This design was run with a modified .lib file in place of the original IHP SG13G2 PDK's. Gate delays, capacitances and power were changed (see the excerpt below), so these are not the results of the original IHP SG13G2. The PDK's .lef, .gds and wire RC files are unchanged.

`src/rtl/pipe_rx_descrambler.sv`:
```
// Receive-side PCIe lane byte descrambler: Gen1/2 16-bit and Gen3+ 23-bit
// Galois LFSRs, per-byte advance/XOR gating, one-cycle registered output.
module pipe_rx_descrambler #(
    parameter logic [22:0] GEN3_SEED  = 23'h1DBFBC,
    parameter logic [15:0] GEN12_SEED = 16'hFFFF
) (
    input  logic        clk,
    input  logic        reset,
    input  logic [2:0]  GEN,
    input  logic [1:0]  LFSRSel,
    input  logic [31:0] dataIn,
    input  logic [3:0]  dataInK,
    input  logic        dataValid,
    input  logic        patternReset,
    input  logic [3:0]  advance,
    input  logic [3:0]  descramblingEnable,
    output logic [31:0] dataOut,
    output logic [3:0]  dataOutK,
    output logic        dataOutValid
);

    localparam logic [15:0] POLY12 = 16'h0039;
    localparam logic [22:0] POLY3  = 23'h210125;

    logic [15:0] r_lfsr12;
    logic [22:0] r_lfsr3;
    logic [31:0] r_data;
    logic [3:0]  r_k;
    logic        r_vld;

    logic        w_gen3;
    logic [3:0]  w_act;
    logic [15:0] w_s12;
    logic [22:0] w_s3;
    logic [7:0]  w_scr;
    logic        w_xor;
    logic [31:0] w_data;

    assign w_gen3 = (GEN >= 3'd3);

    always_comb begin
        case (LFSRSel)
            2'd0:    w_act = 4'b0001;
            2'd1:    w_act = 4'b0011;
            default: w_act = 4'b1111;
        endcase
    end

    // Bytes chain through the LFSR in order; only the selected generation's
    // register ever steps, so the other one holds its value for free.
    always_comb begin
        w_s12  = r_lfsr12;
        w_s3   = r_lfsr3;
        w_data = dataIn;
        w_scr  = '0;
        w_xor  = 1'b0;
        for (int i = 0; i < 4; i++) begin
            w_scr = '0;
            if (w_act[i] && advance[i] && !patternReset) begin
                for (int k = 0; k < 8; k++) begin
                    if (w_gen3) begin
                        w_scr[k] = w_s3[22];
                        w_s3     = {w_s3[21:0], 1'b0} ^ (w_s3[22] ? POLY3 : 23'd0);
                    end else begin
                        w_scr[k] = w_s12[15];
                        w_s12    = {w_s12[14:0], 1'b0} ^ (w_s12[15] ? POLY12 : 16'd0);
                    end
                end
            end
            w_xor = w_gen3 ? descramblingEnable[i] : ~dataInK[i];
            if (w_xor)
                w_data[8*i +: 8] = dataIn[8*i +: 8] ^ w_scr;
        end
    end

    always_ff @(posedge clk) begin
        if (reset) begin
            r_lfsr12 <= GEN12_SEED;
            r_lfsr3  <= GEN3_SEED;
            r_data   <= '0;
            r_k      <= '0;
            r_vld    <= 1'b0;
        end else if (dataValid) begin
            r_data <= w_data;
            r_k    <= dataInK;
            r_vld  <= 1'b1;
            if (patternReset) begin
                if (w_gen3) r_lfsr3  <= GEN3_SEED;
                else        r_lfsr12 <= GEN12_SEED;
            end else begin
                r_lfsr12 <= w_s12;
                r_lfsr3  <= w_s3;
            end
        end else begin
            r_vld <= 1'b0;
        end
    end

    assign dataOut      = r_data;
    assign dataOutK     = r_k;
    assign dataOutValid = r_vld;

endmodule

```
`config.mk`:
```
export PLATFORM = ihp-sg13g2
export DESIGN_NAME = pipe_rx_descrambler
export DESIGN_NICKNAME = d
export VERILOG_FILES = /design/src/rtl/pipe_rx_descrambler.sv
export SDC_FILE = /design/constraint.sdc
export NUM_CORES = 1
export LEC_CHECK = 0
export BUFFER_PORTS_ARGS = -buffer_cell sg13g2_buf_1
export CAP_MARGIN = 0
export CORE_UTILIZATION = 58
export DETAILED_ROUTE_END_ITERATION = 10
export GPL_TIMING_DRIVEN = 0
export LIB_FILES = /design/modified/sg13g2_stdcell_typ_1p20V_25C.lib
export PLACE_DENSITY_LB_ADDON = 0.05
export REMOVE_ABC_BUFFERS = 1
export SETUP_SLACK_MARGIN = 0.15
export SLEW_MARGIN = 20
export SYNTH_ARGS = -nofsm -noshare
export SYNTH_HDL_FRONTEND = slang
export SYNTH_SLANG_ARGS = --single-unit
export TNS_END_PERCENT = 50
```
`constraint.sdc`:
```
create_clock -name clk -period 2.9 [get_ports clk]
set_input_delay 0.435 -clock clk [delete_from_list [all_inputs] [get_ports clk]]
set_output_delay 0.435 -clock clk [all_outputs]
set_load 0.02 [all_outputs]
```
`ihp-sg13g2_excerpts/config.mk`:
```
# From ihp-sg13g2/config.mk (excerpt)
# The design's config.mk overrides what is set with ?=.
export DONT_USE_CELLS += \
sg13g2_lgcp_1 \
sg13g2_sighold \
sg13g2_slgcp_1 \
sg13g2_dfrbp_2
export IO_PLACER_V ?= Metal2
export IO_PLACER_H ?= Metal3
export MIN_ROUTING_LAYER    ?= Metal2
export MAX_ROUTING_LAYER    ?= Metal5
```
`ihp-sg13g2_excerpts/tech.lef`:
```
# From ihp-sg13g2/lef/sg13g2_tech.lef (excerpt)
LAYER Metal1
  TYPE ROUTING ;
  DIRECTION HORIZONTAL ;
  PITCH 0.42 ;
  WIDTH 0.16 ;
END Metal1
LAYER Metal2
  TYPE ROUTING ;
  DIRECTION VERTICAL ;
  PITCH 0.48 ;
  WIDTH 0.20 ;
END Metal2
LAYER Metal3
  TYPE ROUTING ;
  DIRECTION HORIZONTAL ;
  PITCH 0.42 ;
  WIDTH 0.20 ;
END Metal3
LAYER Metal4
  TYPE ROUTING ;
  DIRECTION VERTICAL ;
  PITCH 0.48 ;
  WIDTH 0.20 ;
END Metal4
LAYER Metal5
  TYPE ROUTING ;
  DIRECTION HORIZONTAL ;
  PITCH 0.42 ;
  WIDTH 0.20 ;
END Metal5
# From ihp-sg13g2/lef/sg13g2_stdcell.lef (excerpt)
SITE CoreSite
  CLASS CORE ;
  SIZE 0.48 BY 3.78 ;
END CoreSite
```
`ihp-sg13g2_excerpts/setRC.tcl`:
```
# From ihp-sg13g2/setRC.tcl (excerpt)
# kohm/um and pF/um, for estimates until the routed wires are extracted.
set_layer_rc -layer Metal2 -resistance 2.53519E-03 -capacitance 1.69121E-04
set_layer_rc -layer Metal3 -resistance 1.54329E-03 -capacitance 1.82832E-04
set_layer_rc -layer Metal4 -resistance 6.31424E-04 -capacitance 1.66454E-04
set_layer_rc -layer Metal5 -resistance 6.84051E-04 -capacitance 8.57431E-05
set_wire_rc -signal -resistance 2.07259E-03 -capacitance 1.73072E-04
set_wire_rc -clock -resistance 2.48603E-03 -capacitance 1.44812E-04
```
`ihp-sg13g2_excerpts/modified/cells.lib`:
```
/* modified .lib: these are not the original PDK's values */
/* Excerpt of the modified library that the flow read. It holds, for a selection of cell families,
   the type with the most instances after synthesis of the first run. Some cells of the worst setup
   path after synthesis of the first run are included. Delay tables are given for some arcs of that
   path, cut to the rows and columns near its slews and loads. Of an arc's conditions, only those
   that set its delay on the path are kept. Further tables are examples, with their first few index
   points only. Other cells, attributes and tables are omitted. */
/* /design/modified/sg13g2_stdcell_typ_1p20V_25C.lib (modified) */
library (sg13g2_stdcell_typ_1p20V_25C) {
  delay_model : table_lookup;
  capacitive_load_unit (1,pf);
  leakage_power_unit : "1pW";
  time_unit : "1ns";
  voltage_unit : "1V";
  nom_voltage : 1.2;
  power_lut_template (POWER_7x7ds1) {
    variable_1 : input_transition_time;
    variable_2 : total_output_net_capacitance;
  }
  lu_table_template (TIMING_DELAY_7x7ds1) {
    variable_1 : input_net_transition;
    variable_2 : total_output_net_capacitance;
  }
  power_lut_template (passive_POWER_7x1ds1) {
    variable_1 : input_transition_time;
  }
  cell (sg13g2_a21o_1) {
    area : 12.7008;
    pin (X) {
      direction : "output";
      function : "((A1*A2)+B1)";
      timing () {
        related_pin : "A2";
        timing_sense : positive_unate;
        timing_type : combinational;
        when : "!B1";
        cell_rise (TIMING_DELAY_7x7ds1) {
          index_1 ("0.0186, 0.0966");
          index_2 ("0.001, 0.0234");
          values ( \
            "0.0618244, 0.113353", \
            "0.086075, 0.137913" \
          );
        }
      }
    }
    pin (A1) {
      direction : "input";
      capacitance : 0.00293499;
      rise_capacitance : 0.00292678;
      fall_capacitance : 0.00294321;
    }
    pin (A2) {
      direction : "input";
      capacitance : 0.00303193;
      rise_capacitance : 0.0030795;
      fall_capacitance : 0.00298434;
    }
    pin (B1) {
      direction : "input";
      capacitance : 0.00284216;
      rise_capacitance : 0.00291164;
      fall_capacitance : 0.00277269;
    }
  }
  cell (sg13g2_a21oi_1) {
    area : 9.072;
    cell_leakage_power : 76.6996;
    pin (Y) {
      direction : "output";
      function : "!((A1*A2)+B1)";
    }
    pin (A1) {
      direction : "input";
      capacitance : 0.00325503;
      rise_capacitance : 0.00322479;
      fall_capacitance : 0.00328527;
    }
    pin (A2) {
      direction : "input";
      capacitance : 0.00329345;
      rise_capacitance : 0.00334349;
      fall_capacitance : 0.00324341;
    }
    pin (B1) {
      direction : "input";
      capacitance : 0.00310855;
      rise_capacitance : 0.0031847;
      fall_capacitance : 0.00303241;
    }
  }
  cell (sg13g2_and2_1) {
    area : 9.072;
    cell_leakage_power : 89.4465;
    pin (X) {
      direction : "output";
      function : "(A*B)";
      timing () {
        related_pin : "A";
        timing_sense : positive_unate;
        timing_type : combinational;
        cell_rise (TIMING_DELAY_7x7ds1) {
          index_1 ("0.0186, 0.0966");
          index_2 ("0.001, 0.0234");
          values ( \
            "0.0696124, 0.141836", \
            "0.103412, 0.176657" \
          );
        }
      }
    }
    pin (A) {
      direction : "input";
      capacitance : 0.00289852;
      rise_capacitance : 0.00290058;
      fall_capacitance : 0.00289644;
    }
    pin (B) {
      direction : "input";
      capacitance : 0.00289118;
      rise_capacitance : 0.00295203;
      fall_capacitance : 0.00283032;
    }
  }
  cell (sg13g2_buf_1) {
    area : 7.2576;
    cell_leakage_power : 51.849;
    pin (X) {
      direction : "output";
      function : "A";
    }
    pin (A) {
      direction : "input";
      capacitance : 0.00251236;
      rise_capacitance : 0.00254493;
      fall_capacitance : 0.0024798;
    }
  }
  cell (sg13g2_buf_4) {
    area : 14.5152;
    pin (X) {
      direction : "output";
      function : "A";
      timing () {
        related_pin : "A";
        timing_sense : positive_unate;
        timing_type : combinational;
        cell_fall (TIMING_DELAY_7x7ds1) {
          index_1 ("0.0186, 0.0966");
          index_2 ("0.001, 0.0936");
          values ( \
            "0.0543268, 0.110182", \
            "0.0868652, 0.143598" \
          );
        }
      }
    }
    pin (A) {
      direction : "input";
      capacitance : 0.00410939;
      rise_capacitance : 0.00428371;
      fall_capacitance : 0.00393507;
    }
  }
  cell (sg13g2_dfrbpq_1) {
    area : 48.9888;
    cell_leakage_power : 250.153;
    pin (Q) {
      direction : "output";
      function : "IQ";
      timing () {
        related_pin : "CLK";
        timing_sense : non_unate;
        timing_type : rising_edge;
        cell_rise (TIMING_DELAY_7x7ds1) {
          index_1 ("0.0186, 0.0966, 0.174");
          index_2 ("0.001, 0.0234");
          values ( \
            "0.206332, 0.292454", \
            "0.255926, 0.342807", \
            "0.289809, 0.37653" \
          );
        }
      }
    }
    pin (CLK) {
      direction : "input";
      capacitance : 0.00290816;
      rise_capacitance : 0.00311782;
      fall_capacitance : 0.00266357;
      internal_power () {
        rise_power (passive_POWER_7x1ds1) {
          index_1 ("0.0186, 0.0966, 0.174");
          values ( \
            "0.0135876, 0.0131124, 0.0131449" \
          );
        }
      }
    }
    pin (D) {
      direction : "input";
      capacitance : 0.0014906;
      rise_capacitance : 0.00148001;
      fall_capacitance : 0.00150121;
    }
    pin (RESET_B) {
      direction : "input";
      capacitance : 0.00534099;
      rise_capacitance : 0.00535142;
      fall_capacitance : 0.0053323;
    }
    ff (IQ,IQN) {
      clear : "RESET_B'";
      clocked_on : "CLK";
      next_state : "D";
    }
  }
  cell (sg13g2_inv_1) {
    area : 5.4432;
    cell_leakage_power : 43.4722;
    pin (Y) {
      direction : "output";
      function : "!(A)";
      timing () {
        related_pin : "A";
        timing_sense : negative_unate;
        timing_type : combinational;
        cell_rise (TIMING_DELAY_7x7ds1) {
          index_1 ("0.0186, 0.0966");
          index_2 ("0.001, 0.0234, 0.039");
          values ( \
            "0.0166574, 0.0687665, 0.103791", \
            "0.0322651, 0.103177, 0.139597" \
          );
        }
      }
    }
    pin (A) {
      direction : "input";
      capacitance : 0.00252336;
      rise_capacitance : 0.0025689;
      fall_capacitance : 0.00247782;
    }
  }
  cell (sg13g2_mux2_1) {
    area : 18.144;
    cell_leakage_power : 147.803;
    pin (X) {
      direction : "output";
      function : "(!S*A0)+(S*A1)";
      timing () {
        related_pin : "S";
        timing_sense : negative_unate;
        timing_type : combinational;
        when : "(A0 * !A1)";
        cell_fall (TIMING_DELAY_7x7ds1) {
          index_1 ("0.0186, 0.0966, 0.174");
          index_2 ("0.001, 0.0234, 0.039");
          values ( \
            "0.126132, 0.186262, 0.219138", \
            "0.156513, 0.216577, 0.249564", \
            "0.175872, 0.235829, 0.268951" \
          );
        }
      }
    }
    pin (A0) {
      direction : "input";
      capacitance : 0.00305861;
      rise_capacitance : 0.00310531;
      fall_capacitance : 0.00301189;
    }
    pin (A1) {
      direction : "input";
      capacitance : 0.00317307;
      rise_capacitance : 0.00321959;
      fall_capacitance : 0.00312655;
    }
    pin (S) {
      direction : "input";
      capacitance : 0.00555534;
      rise_capacitance : 0.00560625;
      fall_capacitance : 0.00550443;
    }
  }
  cell (sg13g2_nand2_1) {
    area : 7.2576;
    cell_leakage_power : 38.9979;
    pin (Y) {
      direction : "output";
      function : "!(A*B)";
    }
    pin (A) {
      direction : "input";
      capacitance : 0.00288593;
      rise_capacitance : 0.00292764;
      fall_capacitance : 0.00284422;
    }
    pin (B) {
      direction : "input";
      capacitance : 0.00297812;
      rise_capacitance : 0.00309603;
      fall_capacitance : 0.0028602;
    }
  }
  cell (sg13g2_nand4_1) {
    area : 10.8864;
    pin (Y) {
      direction : "output";
      function : "!(A*B*C*D)";
      timing () {
        related_pin : "A";
        timing_sense : negative_unate;
        timing_type : combinational;
        cell_fall (TIMING_DELAY_7x7ds1) {
          index_1 ("0.0186, 0.0966");
          index_2 ("0.001, 0.0234, 0.039");
          values ( \
            "0.0651421, 0.269279, 0.408935", \
            "0.0949435, 0.307231, 0.44741" \
          );
        }
      }
    }
    pin (A) {
      direction : "input";
      capacitance : 0.00287103;
      rise_capacitance : 0.00290247;
      fall_capacitance : 0.00283958;
    }
    pin (B) {
      direction : "input";
      capacitance : 0.00301034;
      rise_capacitance : 0.00310698;
      fall_capacitance : 0.00291369;
    }
    pin (C) {
      direction : "input";
      capacitance : 0.00302907;
      rise_capacitance : 0.00313842;
      fall_capacitance : 0.00291972;
    }
    pin (D) {
      direction : "input";
      capacitance : 0.00299934;
      rise_capacitance : 0.00312127;
      fall_capacitance : 0.00287742;
    }
  }
  cell (sg13g2_nor2_1) {
    area : 7.2576;
    cell_leakage_power : 44.7787;
    pin (Y) {
      direction : "output";
      function : "!(A+B)";
    }
    pin (A) {
      direction : "input";
      capacitance : 0.0031319;
      rise_capacitance : 0.00310255;
      fall_capacitance : 0.00316126;
    }
    pin (B) {
      direction : "input";
      capacitance : 0.00300663;
      rise_capacitance : 0.00308255;
      fall_capacitance : 0.0029307;
    }
  }
  cell (sg13g2_nor3_2) {
    area : 16.3296;
    pin (Y) {
      direction : "output";
      function : "!(A+B+C)";
      timing () {
        related_pin : "B";
        timing_sense : negative_unate;
        timing_type : combinational;
        cell_fall (TIMING_DELAY_7x7ds1) {
          index_1 ("0.0966, 0.174, 0.3294");
          index_2 ("0.001, 0.0468");
          values ( \
            "0.0630849, 0.149832", \
            "0.081035, 0.192418", \
            "0.10495, 0.256765" \
          );
        }
      }
    }
    pin (A) {
      direction : "input";
      capacitance : 0.00593248;
      rise_capacitance : 0.00586473;
      fall_capacitance : 0.00600023;
    }
    pin (B) {
      direction : "input";
      capacitance : 0.00592435;
      rise_capacitance : 0.00592265;
      fall_capacitance : 0.00592604;
    }
    pin (C) {
      direction : "input";
      capacitance : 0.00573901;
      rise_capacitance : 0.00591544;
      fall_capacitance : 0.00556256;
    }
  }
  cell (sg13g2_o21ai_1) {
    area : 9.072;
    cell_leakage_power : 115.242;
    pin (Y) {
      direction : "output";
      function : "!((A1+A2)*B1)";
      timing () {
        related_pin : "A1";
        timing_sense : negative_unate;
        timing_type : combinational;
        cell_rise (TIMING_DELAY_7x7ds1) {
          index_1 ("0.0186, 0.0966");
          index_2 ("0.001, 0.0234");
          values ( \
            "0.0748625, 0.250462", \
            "0.10679, 0.286756" \
          );
        }
      }
      internal_power () {
        related_pin : "B1";
        rise_power (POWER_7x7ds1) {
          index_1 ("0.0186, 0.0966, 0.174");
          index_2 ("0.001, 0.0234, 0.039");
          values ( \
            "0.00132913, 0.00173218, 0.0017262", \
            "0.00120876, 0.00154695, 0.00157753", \
            "0.00132513, 0.00143342, 0.00154043" \
          );
        }
      }
    }
    pin (A1) {
      direction : "input";
      capacitance : 0.00357384;
      rise_capacitance : 0.00367203;
      fall_capacitance : 0.00347566;
    }
    pin (A2) {
      direction : "input";
      capacitance : 0.00354104;
      rise_capacitance : 0.00373919;
      fall_capacitance : 0.00334288;
    }
    pin (B1) {
      direction : "input";
      capacitance : 0.00340221;
      rise_capacitance : 0.0034976;
      fall_capacitance : 0.00330682;
    }
  }
  cell (sg13g2_or2_1) {
    area : 9.072;
    cell_leakage_power : 97.6607;
    pin (X) {
      direction : "output";
      function : "(A+B)";
      timing () {
        related_pin : "A";
        timing_sense : positive_unate;
        timing_type : combinational;
        cell_rise (TIMING_DELAY_7x7ds1) {
          index_1 ("0.0186, 0.0966, 0.174");
          index_2 ("0.001, 0.0234, 0.039");
          values ( \
            "0.0445297, 0.0966494, 0.130961", \
            "0.073889, 0.126422, 0.160776", \
            "0.0928226, 0.146043, 0.180364" \
          );
        }
      }
    }
    pin (A) {
      direction : "input";
      capacitance : 0.0033575;
      rise_capacitance : 0.00334465;
      fall_capacitance : 0.00337034;
    }
    pin (B) {
      direction : "input";
      capacitance : 0.00312408;
      rise_capacitance : 0.00319459;
      fall_capacitance : 0.00305357;
    }
  }
  cell (sg13g2_tiehi) {
    area : 7.2576;
    cell_leakage_power : 34.259;
    pin (L_HI) {
      direction : "output";
      function : "1";
    }
  }
  cell (sg13g2_xnor2_1) {
    area : 14.5152;
    cell_leakage_power : 192.819;
    pin (Y) {
      direction : "output";
      function : "!(A^B)";
      timing () {
        related_pin : "A";
        timing_sense : positive_unate;
        timing_type : combinational;
        when : "B";
        cell_rise (TIMING_DELAY_7x7ds1) {
          index_1 ("0.0186, 0.0966, 0.174, 0.3294, 0.6408");
          index_2 ("0.001, 0.0234, 0.039");
          values ( \
            "0.0605276, 0.116949, 0.152854", \
            "0.0862453, 0.143485, 0.179566", \
            "0.103837, 0.161999, 0.19822", \
            "0.129263, 0.189262, 0.225502", \
            "0.164396, 0.230258, 0.266332" \
          );
        }
      }
      timing () {
        related_pin : "A";
        timing_sense : non_unate;
        timing_type : combinational;
        cell_rise (TIMING_DELAY_7x7ds1) {
          index_1 ("0.0186, 0.0966, 0.174, 0.3294");
          index_2 ("0.001, 0.0234, 0.039");
          values ( \
            "0.0451488, 0.154724, 0.229368", \
            "0.0680084, 0.181424, 0.25637", \
            "0.0822092, 0.204485, 0.280078", \
            "0.10116, 0.245275, 0.325724" \
          );
        }
      }
      internal_power () {
        related_pin : "B";
        rise_power (POWER_7x7ds1) {
          index_1 ("0.0186, 0.0966");
          index_2 ("0.001, 0.0234, 0.039");
          values ( \
            "0.00620463, 0.00617885, 0.00603808", \
            "0.00594163, 0.00606459, 0.00603471" \
          );
        }
      }
    }
    pin (A) {
      direction : "input";
      capacitance : 0.00556557;
      rise_capacitance : 0.00559843;
      fall_capacitance : 0.00553271;
    }
    pin (B) {
      direction : "input";
      capacitance : 0.00503743;
      rise_capacitance : 0.00505851;
      fall_capacitance : 0.00501634;
    }
  }
}
```
The following results are with the modified .lib, not the original.
-- Word level (Yosys, flattened, before mapping)
Cells that the tools add are included.
- bits in registers: 76
- logic and storage cells: 335
- magnitude comparators: 1
- eq/ne operators: 3
- muxes and demuxes: 242
- bitwise gates (word level): 72
- reductions and logical operators: 12
- operators with widths (operator ; count):
    23-bit 2-to-1 mux ; 66
    16-bit 2-to-1 mux ; 66
    23-bit by 22-bit XOR with 23-bit output ; 32
    22-bit 2-to-1 mux ; 32
    16-bit by 6-bit XOR with 16-bit output ; 32
    6-bit 2-to-1 mux ; 32
    8-bit 2-to-1 mux ; 8
    1-bit 2-to-1 mux ; 37
    8-bit XOR ; 4
    1-bit logical AND ; 8
    4-bit one-hot mux with 2 select lines ; 1
    1-bit inverter ; 4
    2-bit AND reduction ; 2
    3-bit by 2-bit >= comparator with 1-bit output, second input constant ; 1
    2-bit by 1-bit equality test with 1-bit output, second input constant ; 1
    2-bit zero test ; 1
    2-bit by 1-bit != test with 1-bit output, second input constant ; 1
    2-bit != test, second input constant ; 1
    1-bit zero test ; 1

-- Logic depth before layout (Yosys ltp)
Gate-level depths: netlist of the first run.
- depth after elaboration: 130
- mapped depth: 26
- mapped depth without buffers: 17

-- Least setup slack after synthesis of the first run
OpenSTA, ideal clock, no wires.
- path type: input to register
- from: input GEN[0]
- to: register r_lfsr3[16]
- library setup time: 170 ps
- arrival time: 2996 ps
- data required time: 2730 ps
- slack: -266 ps
- cell stages on the path: 24
- path buffers: 7
- cells stage by stage: a21o_1 -> buf_2 -> mux2_1 -> xnor2_1 -> buf_2 -> xnor2_1 -> mux2_2 -> buf_8 -> nand3_1 -> buf_4 -> nand4_1 -> buf_4 -> nand3_1 -> buf_4 -> buf_16 -> mux2_2 -> a221oi_1 -> nor3_2 -> o21ai_1 -> nand3_1 -> xnor2_1 -> xnor2_1 -> nor2_1 -> o21ai_1
- longest elaborated chain between the ends: 113
- elaborated cells between the ends (all ways): 130
- those cells by class: order compare: 1; eq/ne: 1; mux: 96; bitwise: 31; reduce/logical: 1
- ends and longest elaborated chain (what ; RTL line ; source):
    from (decl) ; 9 ; input logic [2:0] GEN,
    3-bit by 2-bit >= comparator with 1-bit output * ; 39 ; assign w_gen3 = (GEN >= 3'd3);
    23-bit 2-to-1 mux ; 61 ; if (w_gen3) begin
    23-bit 2-to-1 mux ; 59 ; if (w_act[i] && advance[i] && !patternReset) begin
    22-bit 2-to-1 mux ; 63 ; w_s3 = {w_s3[21:0], 1'b0} ^ (w_s3[22] ? POLY3 : 23'd0);
    23-bit by 22-bit XOR with 23-bit output ; 63 ;
    23-bit 2-to-1 mux ; 61 ;
    23-bit 2-to-1 mux ; 59 ;
    23-bit by 22-bit XOR with 23-bit output ; 63 ;
    [... 97 more ...] ; -- ;
    23-bit by 22-bit XOR with 23-bit output ; 63 ;
    23-bit 2-to-1 mux ; 61 ;
    23-bit 2-to-1 mux ; 59 ;
    22-bit 2-to-1 mux ; 63 ;
    23-bit by 22-bit XOR with 23-bit output ; 63 ;
    23-bit 2-to-1 mux ; 61 ;
    23-bit 2-to-1 mux ; 59 ;
    23-bit 2-to-1 mux ; 87 ; if (patternReset) begin
    to (signal assigned) ; 92 ; r_lfsr3 <= w_s3;
    to (decl) ; 26 ; logic [22:0] r_lfsr3;
Every way passes the cells marked *; elsewhere a longest branch is shown, timed or not. The select of a mux whose other input is x is not followed.
A chain may end at the register's enable or synchronous reset.

-- Final worst setup path of the first run
- from: input patternReset
- to: register r_lfsr3[9]
- longest elaborated chain between the ends: 88
- elaborated cells between the ends (all ways): 104
- those cells by class: eq/ne: 1; mux: 73; bitwise: 24; reduce/logical: 6
- ends and longest elaborated chain (what ; RTL line ; source):
    from (decl) ; 14 ; input logic patternReset,
    1-bit zero test ; 59 ;
    1-bit logical AND ; 59 ;
    23-bit 2-to-1 mux ; 59 ;
    22-bit 2-to-1 mux ; 63 ;
    23-bit by 22-bit XOR with 23-bit output ; 63 ;
    23-bit 2-to-1 mux ; 61 ;
    23-bit 2-to-1 mux ; 59 ;
    23-bit by 22-bit XOR with 23-bit output ; 63 ;
    [... 72 more ...] ; -- ;
    22-bit 2-to-1 mux ; 63 ;
    23-bit by 22-bit XOR with 23-bit output ; 63 ;
    23-bit 2-to-1 mux ; 61 ;
    23-bit 2-to-1 mux ; 59 ;
    23-bit by 22-bit XOR with 23-bit output ; 63 ;
    23-bit 2-to-1 mux ; 61 ;
    23-bit 2-to-1 mux ; 59 ;
    23-bit 2-to-1 mux ; 87 ;
Parallel ways exist; a longest one is shown, timed or not. The select of a mux whose other input is x is not followed.

-- Cells and area after synthesis of the first run, for the excerpt's cell types
- instances and area (library cell ; count ; area (um^2)):
    xnor2_1 ; 200 ; 2903.0
    nor2_1 ; 168 ; 1219.3
    o21ai_1 ; 164 ; 1487.8
    nand2_1 ; 160 ; 1161.2
    a21oi_1 ; 146 ; 1324.5
    buf_1 ; 128 ; 929.0
    dfrbpq_1 ; 76 ; 3723.1
    mux2_1 ; 51 ; 925.3
    inv_1 ; 26 ; 141.5
    a21o_1 ; 23 ; 292.1
    and2_1 ; 19 ; 172.4
    nand4_1 ; 12 ; 130.6
    or2_1 ; 11 ; 99.8
    buf_4 ; 9 ; 130.6
    nor3_2 ; 5 ; 81.6
    tiehi ; 1 ; 7.3
    other types (25) ; 330 ; 4647.1
    total ; 1529 ; 19376.4

-- Worst setup path after synthesis of the first run, arc by arc
OpenSTA, ideal clock, no wires.
- path type: input to register
- arrival at the input port: 0.4350 ns
- arcs (library cell ; pins ; transitions ; input slew (ns) ; output load (pF) ; cell delay (ns)):
    a21o_1 ; A2 to X ; rise to rise ; 0.0000 ; 0.0030 ; 0.0605
    buf_2 ; A to X ; rise to rise ; 0.0204 ; 0.0258 ; 0.0826
    mux2_1 ; S to X ; rise to fall ; 0.0551 ; 0.0050 ; 0.1511
    xnor2_1 ; B to Y ; fall to fall ; 0.0376 ; 0.0029 ; 0.0725
    buf_2 ; A to X ; fall to fall ; 0.0384 ; 0.0254 ; 0.0898
    xnor2_1 ; B to Y ; fall to rise ; 0.0447 ; 0.0178 ; 0.1312
    mux2_2 ; S to X ; rise to fall ; 0.1464 ; 0.0094 ; 0.2015
    buf_8 ; A to X ; fall to fall ; 0.0422 ; 0.0148 ; 0.0688
    nand3_1 ; C to Y ; fall to rise ; 0.0191 ; 0.0043 ; 0.0468
    buf_4 ; A to X ; rise to rise ; 0.0555 ; 0.0122 ; 0.0869
    nand4_1 ; A to Y ; rise to fall ; 0.0272 ; 0.0039 ; 0.0953
    buf_4 ; A to X ; fall to fall ; 0.0950 ; 0.0115 ; 0.0926
    nand3_1 ; A to Y ; fall to rise ; 0.0231 ; 0.0043 ; 0.0416
    buf_4 ; A to X ; rise to rise ; 0.0544 ; 0.0304 ; 0.0994
    buf_16 ; A to X ; rise to rise ; 0.0420 ; 0.0394 ; 0.0652
    mux2_2 ; S to X ; rise to fall ; 0.0216 ; 0.0126 ; 0.1648
    a221oi_1 ; B2 to Y ; fall to rise ; 0.0467 ; 0.0127 ; 0.1622
    nor3_2 ; B to Y ; rise to fall ; 0.1649 ; 0.0057 ; 0.0900
    o21ai_1 ; A1 to Y ; fall to rise ; 0.0580 ; 0.0062 ; 0.1327
    nand3_1 ; B to Y ; rise to fall ; 0.1153 ; 0.0111 ; 0.1706
    xnor2_1 ; A to Y ; fall to rise ; 0.1386 ; 0.0255 ; 0.2042
    xnor2_1 ; A to Y ; rise to rise ; 0.1996 ; 0.0031 ; 0.1135
    nor2_1 ; B to Y ; rise to fall ; 0.0621 ; 0.0035 ; 0.0489
    o21ai_1 ; A1 to Y ; fall to rise ; 0.0416 ; 0.0015 ; 0.0881
- arrival time: 2.9956 ns
- data required time: 2.7300 ns
- slack: -0.2656 ns

The following results are with the modified .lib, not the original.
==> impl_metrics.json, run 1 <==
{
  "highest_layer": "Metal5",
  "ys.flop_type": "dfrbpq_1",
  "synth_top_area_share_pct": 19.2,
  "chipWidth_um": 218,
  "drv_slew": 0,
  "cap_violations": 0,
  "clock.fmax_mhz": 281,
  "nWellTaps": 0,
  "drv_fanout": 1,
  "timing.rr.end": "r_lfsr3[9]",
  "diodes": 0,
  "pwr-share-seq_pct": 30.1,
  "end_kind": "flip-flop",
  "start_kind": "input port",
  "synth_area_leaders": "dfrbpq_1 (19%), xnor2_1 (15%), o21ai_1 (7.7%)",
  "placedCellCount": 1656,
  "power_switching_uw": 2130,
  "startpoint": "patternReset",
  "core_mm2": 0.0324,
  "die_h_um": 218,
  "dr_total_vias": 12800,
  "cts_buffers": 17,
  "ys_seq_area_share_pct": 19.2,
  "path_class": "input port to flip-flop",
  "port_buffers": 89,
  "cp_num_cells": 38,
  "slew_headroom_pct": 80.5,
  "r2r_cells": 27,
  "num_rows": 47,
  "yosysWarnings": 1,
  "pwr-share-clk_pct": 22.0,
  "drc": 0,
  "grt_pass1_wl_um": 88000,
  "area_delta_synth_final_pct": 19.0,
  "cts_sinks": 76,
  "htreeDepth": 4,
  "hold_viol_final": 0,
  "grt_overflow": 0,
  "drive_gt1_share_pct": 14.9,
  "wl_per_cell_um": 32.5,
  "root_buffer": "buf_8",
  "fin_setup_tns_ns": -15.56,
  "grt_setup_unrepaired": "true",
  "yosysTopAreaCell": "dfrbpq_1",
  "p_leak_uw": 0.442,
  "skew_ns": 0.00662,
  "worstSetupEndpoint": "r_lfsr3[9]",
  "period_minus_slack_ns": 3.56,
  "first_iter_violations": 1231,
  "arrival_ns": 3.63,
  "hp-class": "input port to flip-flop",
  "period_share_pct": 123,
  "dr.pass1.iters": 5,
  "critPathMaxStageDelay_ns": 0.16,
  "cp.required_ns": 2.97,
  "wirelength_um": 61200,
  "cp_top_family": "buffers and inverters",
  "ctsHoldBuffers": 0,
  "crit_buf_inv": 23,
  "ys_types": 41,
  "grt_max_degree": 17,
  "synthCells": 1529,
  "crit_fanout": 7,
  "finalCoreUtilization_pct": 71.1,
  "avgSynthCellArea_um2": 12.7,
  "start_util_pct": 59.8,
  "hpwl_um": 45400,
  "clk_latency_ns": 0.27,
  "wirelength_metal2_um": 25700,
  "io_pins": 90,
  "yosys_register_bits": 76,
  "p_int_uw": 3970,
  "die_area_mm2": 0.0474,
  "grt_usage_pct": 16.5,
  "path_clk_slew_ns": 0.03,
  "layout.cells.non_filler": 1882,
  "p_sw_share_pct": 35.0,
  "metal3_length_um": 25200,
  "synth_area_mm2": 0.0194,
  "final_nets": 1933,
  "wl_metal4_um": 9740,
  "reg2reg_from": "r_lfsr3[22]",
  "vias_per_cell": 6.79,
  "max_slew.worst_pin.slew_ns": 0.489,
  "status": "complete, but fails checks",
  "postRouteAntennaNets": 0,
  "cts_tree": "built",
  "antenna_found_initial": 0,
  "reg2reg_slack_ns": -0.62,
  "synth_most_common_cell": "xnor2_1",
  "cpMaxStageDelayCell": "nor4_2",
  "synth_common_cells": "xnor2_1 (200), nor2_1 (168), o21ai_1 (164)",
  "power_density_mw_per_mm2": 265,
  "cpMostUsedCell": "buf_1",
  "layout_setup_ws_ns": -0.661,
  "max-vdd-ir-drop_uv": 15300,
  "setup_viol": 34,
  "grt_pass1_vias": 11900,
  "comb_power_share_pct": 47.8,
  "gp_congestion": 0.540,
  "violations": "fanout limit, setup timing",
  "ctsLongestPathBuffers": 2
}
[layout by cell type, fill, tap and decap left out, types with 29 or more instances in the layout]
cell type,instances
xor2_1,52
buf_2,93
nor2_1,156
a221oi_1,31
mux2_1,40
tiehi,76
a21oi_1,127
buf_1,303
a22oi_1,37
nand3_1,29
o21ai_1,164
dfrbpq_1,70
nand2_1,153
xnor2_1,200
[per-stage QoR]
stage,total power (uW),instance area [um2],setup slack [ns],hold WS (ns)
after floorplan,3240,17600,-3.28,0.376
after global placement,3790,18300,-6.16,0.347
after detailed placement,3850,19400,-2.64,0.353
after CTS,5800,22400,-0.407,0.325
after global routing,6310,23100,-0.754,0.332
final,6100,23100,-0.661,0.351
[metal layers]
| metal | up-vias | GRT usage (%) |
|---|---|---|
| Metal5 | - | 0.132 |
| Metal3 | 1103 | 24.4 |
| Metal4 | 55 | 4.17 |
| Metal1 | 5837 | - |
| Metal2 | 5790 | 39.2 |
[worst register-to-register path, stage delays in order, from the launching register on]
cell and delay (ns):
dfrbpq_2 0.26, buf_8 0.08, buf_8 0.07, inv_2 0.04, buf_2 0.12, mux2_1 0.13
xnor2_1 0.10, buf_8 0.09, xnor2_1 0.08, buf_2 0.09, buf_2 0.07, mux2_1 0.12
nand4_1 0.14, buf_2 0.12, mux2_1 0.21, nor4_2 0.22, o21ai_1 0.14, buf_1 0.08
and3_1 0.10, nor4_2 0.15, buf_2 0.12, o21ai_1 0.09, a21o_2 0.14, xor2_1 0.10
buf_1 0.08, xor2_1 0.10, and3_1 0.13, nor3_2 0.14
[worst min-delay path by stage]
stage,from,end,cells after the start,slack [ns]
finish,dataInK[2],dataOutK[2],3,0.35
global route,dataInK[0],dataOutK[0],3,0.33
CTS,dataInK[3],dataOutK[3],3,0.32
detailed placement,dataOut[23],dataOut[23],2,0.35
global placement,dataOut[23],dataOut[23],2,0.35
floorplan,r_lfsr3[3],r_lfsr3[3],2,0.38
[sequential cells by signal, summed over array words and instances, names as in the netlist]
name,count
dataOut,32
dataOutK,4
dataOutValid,1
r_lfsr12,16
r_lfsr3,23
[cell families after synthesis]
group,Yosys count,synth area share (%)
flops,76,19.2
simple gates,520,22.9
xor+xnor,252,18.9
buf+inv,218,12.8
other cells,1,0.0375
compound gates,402,20.5
mux,60,5.70
[what timing repair did]
item	in CTS	in global routing
setup buffers	166	39
pin swaps	102	73
resized for setup	201	53
endpoints found under the setup margin	62	51
[power groups by stage]
stage / Combinational, uW / Clock (uW) / Sequential [uW]
after global placement: 1920 / 0 / 1870
final: 2920 / 1340 / 1840
after detailed placement: 2000 / 0 / 1850
after CTS: 2610 / 1360 / 1830
after global routing: 3070 / 1400 / 1840
after floorplan: 1380 / 0 / 1860
[cell type report]
cell class,count,area (um2)
clock buffer,21,786
fill,1636,9350
inverter,29,172
multi-input combinational,1234,13500
sequential,76,3730
tie,76,552
timing repair buffer,446,4330
Power figures use the tool's default switching activity.
==> inputs of run 2 (changes only) <==
- BUFFER_PORTS_ARGS: -buffer_cell sg13g2_buf_1 -> not set
- DONT_BUFFER_PORTS: not set -> 1
- clock period: 2.9 -> 4 ns (I/O delays scaled with it)
The following results are with the modified .lib, not the original.
==> impl_metrics.json, run 2 (synthesis results as in run 1) <==
{
  "hold_viol_final": 0,
  "fin_setup_tns_ns": 0,
  "hp-class": "input port to flip-flop",
  "grt_overflow": 0,
  "grt_usage_pct": 15.4,
  "htreeDepth": 4,
  "arrival_ns": 3.88,
  "finalCoreUtilization_pct": 62.8,
  "path_clk_slew_ns": 0.02,
  "die_h_um": 218,
  "cpMaxStageDelayCell": "nor4_1",
  "antenna_found_initial": 0,
  "dr_total_vias": 11700,
  "start_kind": "input port",
  "drv_fanout": 1,
  "ctsLongestPathBuffers": 2,
  "cap_violations": 0,
  "period_share_pct": 95.2,
  "drive_gt1_share_pct": 7.70,
  "whs_ns": 0.393,
  "root_buffer": "buf_8",
  "grt_pass1_wl_um": 82200,
  "hpwl_um": 44200,
  "nWellTaps": 0,
  "placedCellCount": 1553,
  "final_nets": 1726,
  "core_mm2": 0.0324,
  "fin_area_mm2": 0.0204,
  "cts_buffers": 17,
  "p_leak_uw": 0.512,
  "max_slew.worst_pin.slew_ns": 0.512,
  "end_kind": "flip-flop",
  "die_area_mm2": 0.0474,
  "layout.cells.non_filler": 1675,
  "clock.fmax_mhz": 263,
  "period_minus_slack_ns": 3.81,
  "power_density_mw_per_mm2": 195,
  "port_buffers": 0,
  "largest_reg_flops": 32,
  "cts_tree": "built",
  "num_rows": 47,
  "critPathMaxStageDelay_ns": 0.20,
  "grt_setup_unrepaired": "false",
  "wirelength_um": 56700,
  "crit_fanout": 8,
  "diodes": 0,
  "chipWidth_um": 218,
  "grt_max_degree": 54,
  "start_util_pct": 59.8,
  "drv_slew": 0,
  "clk_latency_ns": 0.27,
  "io_pins": 90,
  "cpMostUsedCell": "buf_1",
  "wl_per_cell_um": 33.9,
  "slew_headroom_pct": 79.6,
  "final_common_cell": "xnor2_1",
  "grt_pass1_vias": 10700,
  "cts_sinks": 76,
  "gp_congestion": 0.538,
  "dr.pass1.iters": 5,
  "ctsHoldBuffers": 0,
  "dpl_cell_area_mm2": 0.0186,
  "max-vdd-ir-drop_uv": 7260,
  "first_iter_violations": 1253,
  "cp.required_ns": 4.07,
  "violations": "fanout limit",
  "skew_ns": 0.00558,
  "drc": 0,
  "status": "complete, but fails checks",
  "path_class": "input port to flip-flop",
  "setup_viol": 0,
  "postRouteAntennaNets": 0,
  "mostFrequentLayoutCells": "xnor2_1 (200), buf_1 (192), nor2_1 (165)",
  "vias_per_cell": 7.00,
  "fillers": 1846,
  "area_delta_synth_final_pct": 5.03
}
## run 2: per-stage QoR
step / worst slack [ns] / power (uW)
floorplan: -2.35 / 2350
global placement: -5.15 / 2710
detailed placement: -1.25 / 2750
CTS: 0.158 / 3830
global route: 0.114 / 4120
finish: 0.193 / 3960
## run 2: critical path: cells and delay by family
kind / cells / cell delay [ns]
buffers and inverters: 16 / 1.35
and+or+nand+nor: 7 / 0.92
AOI/OAI and AO/OA: 6 / 0.71
xor gates and xnor gates: 2 / 0.27
## run 2: metal layers
metal   wire, um  vias up  global-route usage (%)
Metal5       192        -                       0
Metal2     24800     5408                    38.1
Metal3     24400      880                    23.4
Metal1         -     5407                       -
Metal4      7380       27                    2.15
## run 2: timing repair
action / in CTS / in global routing
pin swaps: 24 / 26
hold endpoints to repair: 0 / 0
resized for setup: 24 / 36
setup endpoints to repair: 35 / 33
setup buffers: 53 / 48
## run 2: area by class of cell
class	count	area [um2]	share of cell area [%]
tie cells	76	552	2.71
clock buffers	21	786	3.86
repair buffers	239	1870	9.21
multi-input cells	1234	13200	65.1
flip-flops and latches	76	3730	18.3
inverters	29	167	0.820
## run 2: report_power, final
group | switching [uW] | internal [uW]
combinational | 1040 | 601
sequential | 56.6 | 1290
clock | 302 | 672
total | 1400 | 2570
## run 2: path summary, 6_finish.rpt
kind                    start     endpoint  slack (ns)  depth (start not counted)
setup reg to reg  r_lfsr3[20]   r_lfsr3[7]        0.26                         25
hold reg to reg    r_lfsr3[3]   r_lfsr3[3]        0.41                          2
setup / recovery       GEN[0]   r_lfsr3[9]        0.19                         31
hold / removal          reset  dataOutK[3]        0.39                          1
==> inputs of run 3 (changes only) <==
- PLACE_DENSITY: not set -> 0.81
- PLACE_DENSITY_LB_ADDON: 0.05 -> not set
The following results are with the modified .lib, not the original.
==> impl_metrics.json, run 3 (synthesis results as in run 1) <==
{
  "num_rows": 47,
  "die_area_mm2": 0.0474,
  "path_class": "input port to flip-flop",
  "root_buffer": "buf_8",
  "ctsHoldBuffers": 0,
  "violations": "fanout limit",
  "end_kind": "flip-flop",
  "ctsLongestPathBuffers": 2,
  "layout_setup_ws_ns": 0.156,
  "arrival_ns": 3.96,
  "grt_overflow": 0,
  "htreeDepth": 4,
  "cts_sinks": 76,
  "port_buffers": 0,
  "period_share_pct": 96.1,
  "p_leak_uw": 0.532,
  "area_delta_synth_final_pct": 4.82,
  "chipWidth_um": 218,
  "core_mm2": 0.0324,
  "hp-class": "input port to flip-flop",
  "drc": 0,
  "clock.fmax_mhz": 260,
  "setup_viol": 0,
  "cp.required_ns": 4.11,
  "io_pins": 90,
  "final_common_cell": "xnor2_1",
  "max-vdd-ir-drop_uv": 4470,
  "fin_setup_tns_ns": 0,
  "clk_latency_ns": 0.27,
  "grt_usage_pct": 14.9,
  "dr.pass1.iters": 7,
  "hold_start": "reset",
  "power_density_mw_per_mm2": 196,
  "max_slew.worst_pin.slew_ns": 0.501,
  "r2r_cells": 25,
  "vias_per_cell": 7.28,
  "drv_fanout": 1,
  "start_util_pct": 59.8,
  "grt_pass1_vias": 10900,
  "final_nets": 1721,
  "drv_slew": 0,
  "nWellTaps": 0,
  "timing.rr.end": "r_lfsr3[0]",
  "hpwl_um": 42500,
  "grt_setup_unrepaired": "true",
  "crit_fanout": 8,
  "cap_violations": 0,
  "skew_ns": 0.00671,
  "largest_reg_flops": 32,
  "diodes": 0,
  "hold_viol_final": 0,
  "gp_congestion": 0.569,
  "dp_slack_ns": -1.25,
  "cts_buffers": 17,
  "drive_gt1_share_pct": 7.07,
  "first_iter_violations": 1422,
  "fin_area_mm2": 0.0203,
  "mostFrequentLayoutCells": "xnor2_1 (200), buf_1 (187), nor2_1 (166)",
  "wl_per_cell_um": 33.3,
  "antenna_found_initial": 0,
  "dpl_cell_area_mm2": 0.0186,
  "reg2reg_slack_ns": 0.23,
  "start_kind": "input port",
  "wirelength_um": 55600,
  "die_h_um": 218,
  "whs_ns": 0.392,
  "slew_headroom_pct": 80.0,
  "grt_max_degree": 54,
  "reg2reg_from": "r_lfsr3[18]",
  "dr_total_vias": 12200,
  "whs_endpoint": "dataOutK[3]",
  "hold_path_depth": 1,
  "cts_tree": "built",
  "period_minus_slack_ns": 3.84,
  "path_clk_slew_ns": 0.03,
  "grt_pass1_wl_um": 80800,
  "finalPower_uw": 3980,
  "status": "complete, but fails checks",
  "postRouteAntennaNets": 0
}
run 3: changes by cell type in the layout (fill, tap and decap cells not counted), moves of 2 or more:
cell / delta
a21oi_1: +2
a21oi_2: -2
buf_1: -5
buf_2: -3
buf_8: +3
dfrbpq_1: +2
dfrbpq_2: -2
mux2_1: +2
mux2_2: -2
run 3: final cells by class:
class	instances	area, um2
multi-input combinational	1234	13200
timing repair buffer	234	1880
inverter	29	167
fill	1705	12100
clock buffer	21	786
sequential	76	3720
tie	76	552
run 3: through the flow:
step / cells / utilization [%]
after global placement: 1415 / 54.3
after floorplan: 1415 / -
final: 1670 / 62.7
after global routing: 1670 / 62.7
after CTS: 1626 / 61.3
after detailed placement: 1552 / 57.4
run 3: repair_timing:
item | CTS | global route
setup buffers | 53 | 44
endpoints found under the setup margin | 37 | 31
gates resized for setup | 22 | 30
pin swaps | 30 | 24
run 3: power breakdown:
group | switching (uW) | internal, uW
Sequential | 55.3 | 1290
Combinational | 1060 | 613
Clock | 285 | 672
run 3: how the worst max path moves through the flow:
stage / from / end / depth (start not counted)
6_report: GEN[0] / r_lfsr3[1] / 23
5_1_grt: r_lfsr3[21] / dataOut[26] / 25
4_1_cts: GEN[0] / r_lfsr3[17] / 27
3_5_place_dp: GEN[0] / r_lfsr3[9] / 24
3_3_place_gp: GEN[0] / r_lfsr3[9] / 16
2_1_floorplan: GEN[0] / r_lfsr3[7] / 17
run 3: worst max-delay path: stages:
cell and delay (ns):
a21o_2 0.10, buf_2 0.10, buf_2 0.11, buf_2 0.14, mux2_1 0.17, xnor2_1 0.13
buf_1 0.17, mux2_1 0.20, a22oi_1 0.12, xnor2_1 0.17, mux2_1 0.22, nor2_2 0.16
xnor2_1 0.24, a21oi_1 0.10, nor2_2 0.21, mux2_1 0.22, o21ai_1 0.18, buf_1 0.14
xor2_1 0.14, buf_2 0.10, o21ai_1 0.06, a221oi_1 0.10, nor2_1 0.07
run 3: metal layers:
| layer | vias to the layer above | share of wire, % | global-route usage [%] | routed length [um] |
|---|---|---|---|---|
| Metal1 | 5391 | - | - | - |
| Metal4 | 89 | 16 | 2.80 | 8680 |
| Metal3 | 1194 | 43 | 23.1 | 23600 |
| Metal5 | - | 1.2 | 0 | 652 |
| Metal2 | 5481 | 41 | 35.4 | 22600 |
